File: src/rtl/nb_rec_pkg.sv
// Shared types and constants for the recurrence engine.
package nb_rec_pkg;

  typedef enum logic [1:0] {
    IDLE = 2'd0,
    RUN  = 2'd1,
    DONE = 2'd2
  } state_t;

  localparam logic MODE_NB  = 1'b0;  // simultaneous update
  localparam logic MODE_BLK = 1'b1;  // chained update

  localparam int unsigned K_SUB_DEF = 3;
  localparam int unsigned K_ADD_DEF = 10;

endpackage

File: src/rtl/nb_rec_step.sv
// One iteration of a <- b + c, d <- a - K_SUB, b <- d + K_ADD.
// Chained mode feeds each result into the next term (three adders in series).
module nb_rec_step
  import nb_rec_pkg::*;
#(
  parameter int          WIDTH = 32,
  parameter int unsigned K_SUB = K_SUB_DEF,
  parameter int unsigned K_ADD = K_ADD_DEF
) (
  input  logic [WIDTH-1:0] a,
  input  logic [WIDTH-1:0] b,
  input  logic [WIDTH-1:0] c,
  input  logic [WIDTH-1:0] d,
  input  logic             mode,
  output logic [WIDTH-1:0] a_nx,
  output logic [WIDTH-1:0] b_nx,
  output logic [WIDTH-1:0] d_nx
);

  // Constants zero-extended (or truncated) to the datapath width.
  localparam logic [WIDTH-1:0] KSUB_W = WIDTH'(K_SUB);
  localparam logic [WIDTH-1:0] KADD_W = WIDTH'(K_ADD);

  // Next values; wraparound is the natural modulo-2^WIDTH truncation.
  always_comb begin
    a_nx = b + c;
    if (mode == MODE_BLK) begin
      d_nx = a_nx - KSUB_W;
      b_nx = d_nx + KADD_W;
    end else begin
      d_nx = a - KSUB_W;
      b_nx = d + KADD_W;
    end
  end

endmodule

File: src/rtl/nb_recurrence_engine.sv
// Iterates the coupled recurrence a programmable number of times.
// FSM IDLE -> RUN -> DONE; registers double as the outputs.
module nb_recurrence_engine
  import nb_rec_pkg::*;
#(
  parameter int          WIDTH = 32,
  parameter int          CNT_W = 8,
  parameter int unsigned K_SUB = K_SUB_DEF,
  parameter int unsigned K_ADD = K_ADD_DEF
) (
  input  logic             clk,
  input  logic             rst_n,
  input  logic             start,
  input  logic             mode,
  input  logic [CNT_W-1:0] iters,
  input  logic [WIDTH-1:0] a_in,
  input  logic [WIDTH-1:0] b_in,
  input  logic [WIDTH-1:0] c_in,
  input  logic [WIDTH-1:0] d_in,
  input  logic             stall,
  output logic             busy,
  output logic             done,
  output logic [WIDTH-1:0] a_out,
  output logic [WIDTH-1:0] b_out,
  output logic [WIDTH-1:0] c_out,
  output logic [WIDTH-1:0] d_out
);

  state_t           state, state_nx;
  logic [CNT_W-1:0] cnt;
  logic             mode_q;
  logic [WIDTH-1:0] a, b, c, d;
  logic [WIDTH-1:0] a_nx, b_nx, d_nx;
  logic             accept, step;

  nb_rec_step #(
    .WIDTH(WIDTH),
    .K_SUB(K_SUB),
    .K_ADD(K_ADD)
  ) u_step (
    .a   (a),
    .b   (b),
    .c   (c),
    .d   (d),
    .mode(mode_q),
    .a_nx(a_nx),
    .b_nx(b_nx),
    .d_nx(d_nx)
  );

  // Next state and strobes; start only matters in IDLE.
  always_comb begin
    state_nx = state;
    accept   = 1'b0;
    step     = 1'b0;
    case (state)
      IDLE: begin
        if (start) begin
          accept   = 1'b1;
          state_nx = (iters == '0) ? DONE : RUN;
        end
      end
      RUN: begin
        if (!stall) begin
          step = 1'b1;
          if (cnt == CNT_W'(1)) state_nx = DONE;
        end
      end
      DONE:    state_nx = IDLE;
      default: state_nx = IDLE;
    endcase
  end

  // State register.
  always_ff @(posedge clk or negedge rst_n) begin
    if (!rst_n) state <= IDLE;
    else        state <= state_nx;
  end

  // Working registers, counter and latched mode.
  always_ff @(posedge clk or negedge rst_n) begin
    if (!rst_n) begin
      a      <= '0;
      b      <= '0;
      c      <= '0;
      d      <= '0;
      cnt    <= '0;
      mode_q <= MODE_NB;
    end else if (accept) begin
      a      <= a_in;
      b      <= b_in;
      c      <= c_in;
      d      <= d_in;
      cnt    <= iters;
      mode_q <= mode;
    end else if (step) begin
      a   <= a_nx;
      b   <= b_nx;
      d   <= d_nx;
      cnt <= cnt - CNT_W'(1);
    end
  end

  assign busy  = (state == RUN);
  assign done  = (state == DONE);
  assign a_out = a;
  assign b_out = b;
  assign c_out = c;
  assign d_out = d;

endmodule
File: config.mk
export PLATFORM = ihp-sg13g2
export DESIGN_NAME = nb_recurrence_engine
export DESIGN_NICKNAME = d
export VERILOG_FILES = /design/src/rtl/nb_rec_pkg.sv /design/src/rtl/nb_rec_step.sv /design/src/rtl/nb_recurrence_engine.sv
export SDC_FILE = /design/constraint.sdc
export NUM_CORES = 1
export LEC_CHECK = 0
export BUFFER_PORTS_ARGS = -buffer_cell sg13g2_buf_4
export CAP_MARGIN = 20
export CORE_MARGIN = 20
export CORE_UTILIZATION = 62
export DETAILED_ROUTE_END_ITERATION = 10
export GPL_ROUTABILITY_DRIVEN = 1
export HOLD_SLACK_MARGIN = 0.03
export PLACE_DENSITY = 0.92
export SYNTH_ARGS = -nofsm -noshare
export SYNTH_HDL_FRONTEND = slang
export SYNTH_HIERARCHICAL = 1
export SYNTH_SLANG_ARGS = --single-unit
File: constraint.sdc
create_clock -name clk -period 6.55 [get_ports clk]
set_input_delay 0.655 -clock clk [delete_from_list [all_inputs] [get_ports clk]]
set_output_delay 0.655 -clock clk [all_outputs]
set_load 0.01 [all_outputs]
==> implementation parameters <==
Parameter                              Value

Run status
  Run status ... finished with violations
  Failing checks ... max-fanout violations

Place
  Pre-CTS setup slack ... 2.40 ns
  Last weighted congestion value of the routability-driven placer ... 0.588
  Number of buffers inserted by port buffering ... 270
  Placed cell count ... 1,639
  Post-detailed-placement half-perimeter wirelength ... 42.9 mm

Worst setup path
  Endpoint type of the worst setup path ... flip-flop
  Startpoint type of the worst setup path ... flip-flop
  Most common cell on crit path ... nand4_1
  Kind of cell adding the most delay to the critical path ... simple AND/OR/NAND/NOR gates
  Critical setup path kind ... flip-flop to flip-flop
  Cell with the largest stage delay on the worst path ... a221oi_1
  Worst Path Max Fanout ... 8
  Worst Setup SP ... c_out[1]
  Reg-to-Reg Start ... c_out[1]
  Data arrival time of the worst path ... 4.52 ns
  Critical path buffers and inverters ... 2
  Stage delay of the slowest cell on the critical path ... 0.46 ns
  CP Cell Sequence ... a22oi_1 -> o21ai_1 -> buf_1 -> a21o_2 -> nand4_1 -> a221oi_1 -> nand3_1 -> nor4_2 -> nand4_1 -> nor3_2 -> buf_1 -> and4_1 -> nor3_2 -> nor4_2 -> nand4_1 -> xnor2_1 -> mux2_1 -> mux2_1
  Worst EP required ... 6.80 ns

CTS
  Root Buffer Master ... buf_8
  Post-cts hold buffer count ... 0
  Worst-Skew Late Latency ... 0.38 ns
  Maximum level of the CTS H-tree ... 5
  Quantity of gates resized following cts ... 0
  Setup Fix Bufs, Post-CTS ... 0
  Count of clock tree sinks ... 139
  Clock transition at the registers of the reported paths ... 0.03 ns
  Number of buffers between clock root and the deepest sink ... 3
  Inserted Clock Buffers ... 49
  CTS tree ... done

Timing
  Max transition margin ... 79.2%
  Achievable clock frequency ... 234 MHz
  Setup clock skew after layout ... 0.0112 ns
  Setup repair after global routing missed its margin ... no
  Pins over their fanout limit ... 1
  Final Max Slew Viols ... 0
  Setup Viol. Count Final ... 0
  Final total negative setup slack ... 0 ns
  PnR worst setup slack ... 2.28 ns
  Number of endpoints with negative hold slack in the final report ... 0
  Shortest period the worst path allows ... 4.27 ns
  Tcrit/Tclk final ... 65.1%
  Slew @ Worst Pin ... 0.522 ns

Global route
  Grt total ovfl ... 0
  Pin count of the biggest net entering global routing ... 17
  Via count of the first global-routing pass ... 11,385
  Wire length of the first global-routing pass ... 82.8 mm
  Initial antenna violation count ... 0
  GRT Util Overall ... 14.0%

Logic synthesis
  Cell count after synthesis ... 1,370
  Share of synthesized area occupied by flip-flops and latches ... 32.1%
  Register bit total from synthesis ... 139
  Number of warnings issued by yosys ... 4
  Synth top area cells ... dfrbpq_1 32%, mux2_1 20%, xnor2_1 4.2%, o21ai_1 4.1%, xor2_1 3.9%
  Netlist area before placement ... 21,200 um2
  Yosys cell types ... 39
  Area share of the largest cell type after synthesis ... 32.1%
  Leading area contributor after synthesis ... dfrbpq_1
  Predominant post-synthesis flop cell ... dfrbpq_1
  Net Count, Synth ... 1,511
  Mean post-synth cell area ... 15.5 um2

Cells and area
  Multi-input combinational cell area ... 12,800 um2
  Final core area utilization ... 78.4%
  Total of fill cells in the finished design ... 1,260
  Final-stage net count ... 1,831
  Area grow syn2layout ... 23.7%
  FF/Latch Area ... 6810 um2
  Number of diodes added for antenna fixing ... 0
  Share of layout cells above drive strength 1 ... 20.0%
  Layout Cells excl Fill ... 1,699

Die
  Die span in y ... 225 um
  Top-Level Pins ... 271
  Placeable core region ... 33,400 um2
  Die area ... 50,600 um2
  Starting density of the core ... 63.4%
  Well-tap cell count ... 0
  Row Count ... 48
  Width of the die ... 225 um

Detailed routing
  Count of nets left with antenna violations after detail routing ... 0
  Wire length per cell ... 31.8 um
  Routed Wire Length ... 54.0 mm
  Total via count after detailed routing ... 11,572
  Detailed-routing iteration count for the pre-antenna-repair pass ... 5
  Post-detailed-route DRC marker count ... 0
  DRC marker count from the first detailed-route iteration ... 995
  Detail-routed via count per cell ... 6.81

Job
  Number of maximum-capacitance violations ... 0

Min path
  Class of the tightest hold or removal check ... flip-flop to flip-flop
  Worst hold path startpoint ... c_out[25]
==> sequential cells by signal, summed over array words and instances, names as in the netlist <==
register	cells
a_out	32
c_out	32
mode_q	1
b_out	32
d_out	32
cnt	8
state	2
==> placed cells by master, fill, tap and decap left out, types with 22 or more instances in the layout <==
cell,n
buf_4,270
mux2_1,238
dfrbpq_1,139
buf_1,104
nand2_1,101
o21ai_1,95
nor2_1,91
inv_1,69
a21oi_1,62
xnor2_1,61
xor2_1,57
nand3_1,40
nor3_1,36
or2_1,35
buf_8,33
a221oi_1,33
and2_1,31
a21o_1,25
nand2b_1,22
==> worst paths after layout <==
check / to / slack (ns) / cells after the start
worst max-delay path: b_out[31] / 2.28 / 18
worst min-delay path: c_out[25] / 0.35 / 1
worst max register to register: b_out[31] / 2.28 / 18
worst min register to register: c_out[25] / 0.35 / 1
max in group asynchronous: b_out[8] / 4.69 / 7
min in group asynchronous: c_out[21] / 0.48 / 1
==> final cells by class <==
class	instances	share of cell area, %
sequential	139	26.0
clock inverter	11	0.228
inverter	59	1.25
multi-input combinational	1067	49.0
timing repair buffer	374	17.8
clock buffer	49	5.74
==> stage by stage <==
step	cell area [um2]	hold slack (ns)
2_1_floorplan	21200	0.297
3_5_place_dp	24600	0.329
6_report	26200	0.347
3_3_place_gp	24600	0.328
4_1_cts	26200	0.343
5_1_grt	26200	0.360
==> synthesized netlist by cell type (all sizes together), types with 31 or more instances <==
master    n
mux2    238
dfrbpq  139
buf     105
nand2   103
o21ai    95
nor2     94
a21oi    65
xnor2    61
inv      59
xor2     57
nand3    40
nor3     40
or2      35
a221oi   33
and2     31
==> metal layers <==
layer	global-route usage, %	vias to the layer above	routed length (um)
Metal5	0	-	14
Metal4	1.24	2	4020
Metal3	20.8	562	22800
Metal2	35.7	5450	27100
Metal1	-	5558	-
==> kinds of logic after synthesis <==
family	count (synthesis)	synth area share, %
flip-flops	139	32.1
XOR/XNOR	118	8.08
multiplexers	238	20.4
AO/OA/AOI/OAI	235	11.6
buffers and inverters	164	7.30
AND/OR/NAND/NOR	476	20.5
Power is left out: the tool's default activity adds up to more than one toggle a clock period on the data nets, which glitch-free logic cannot reach.
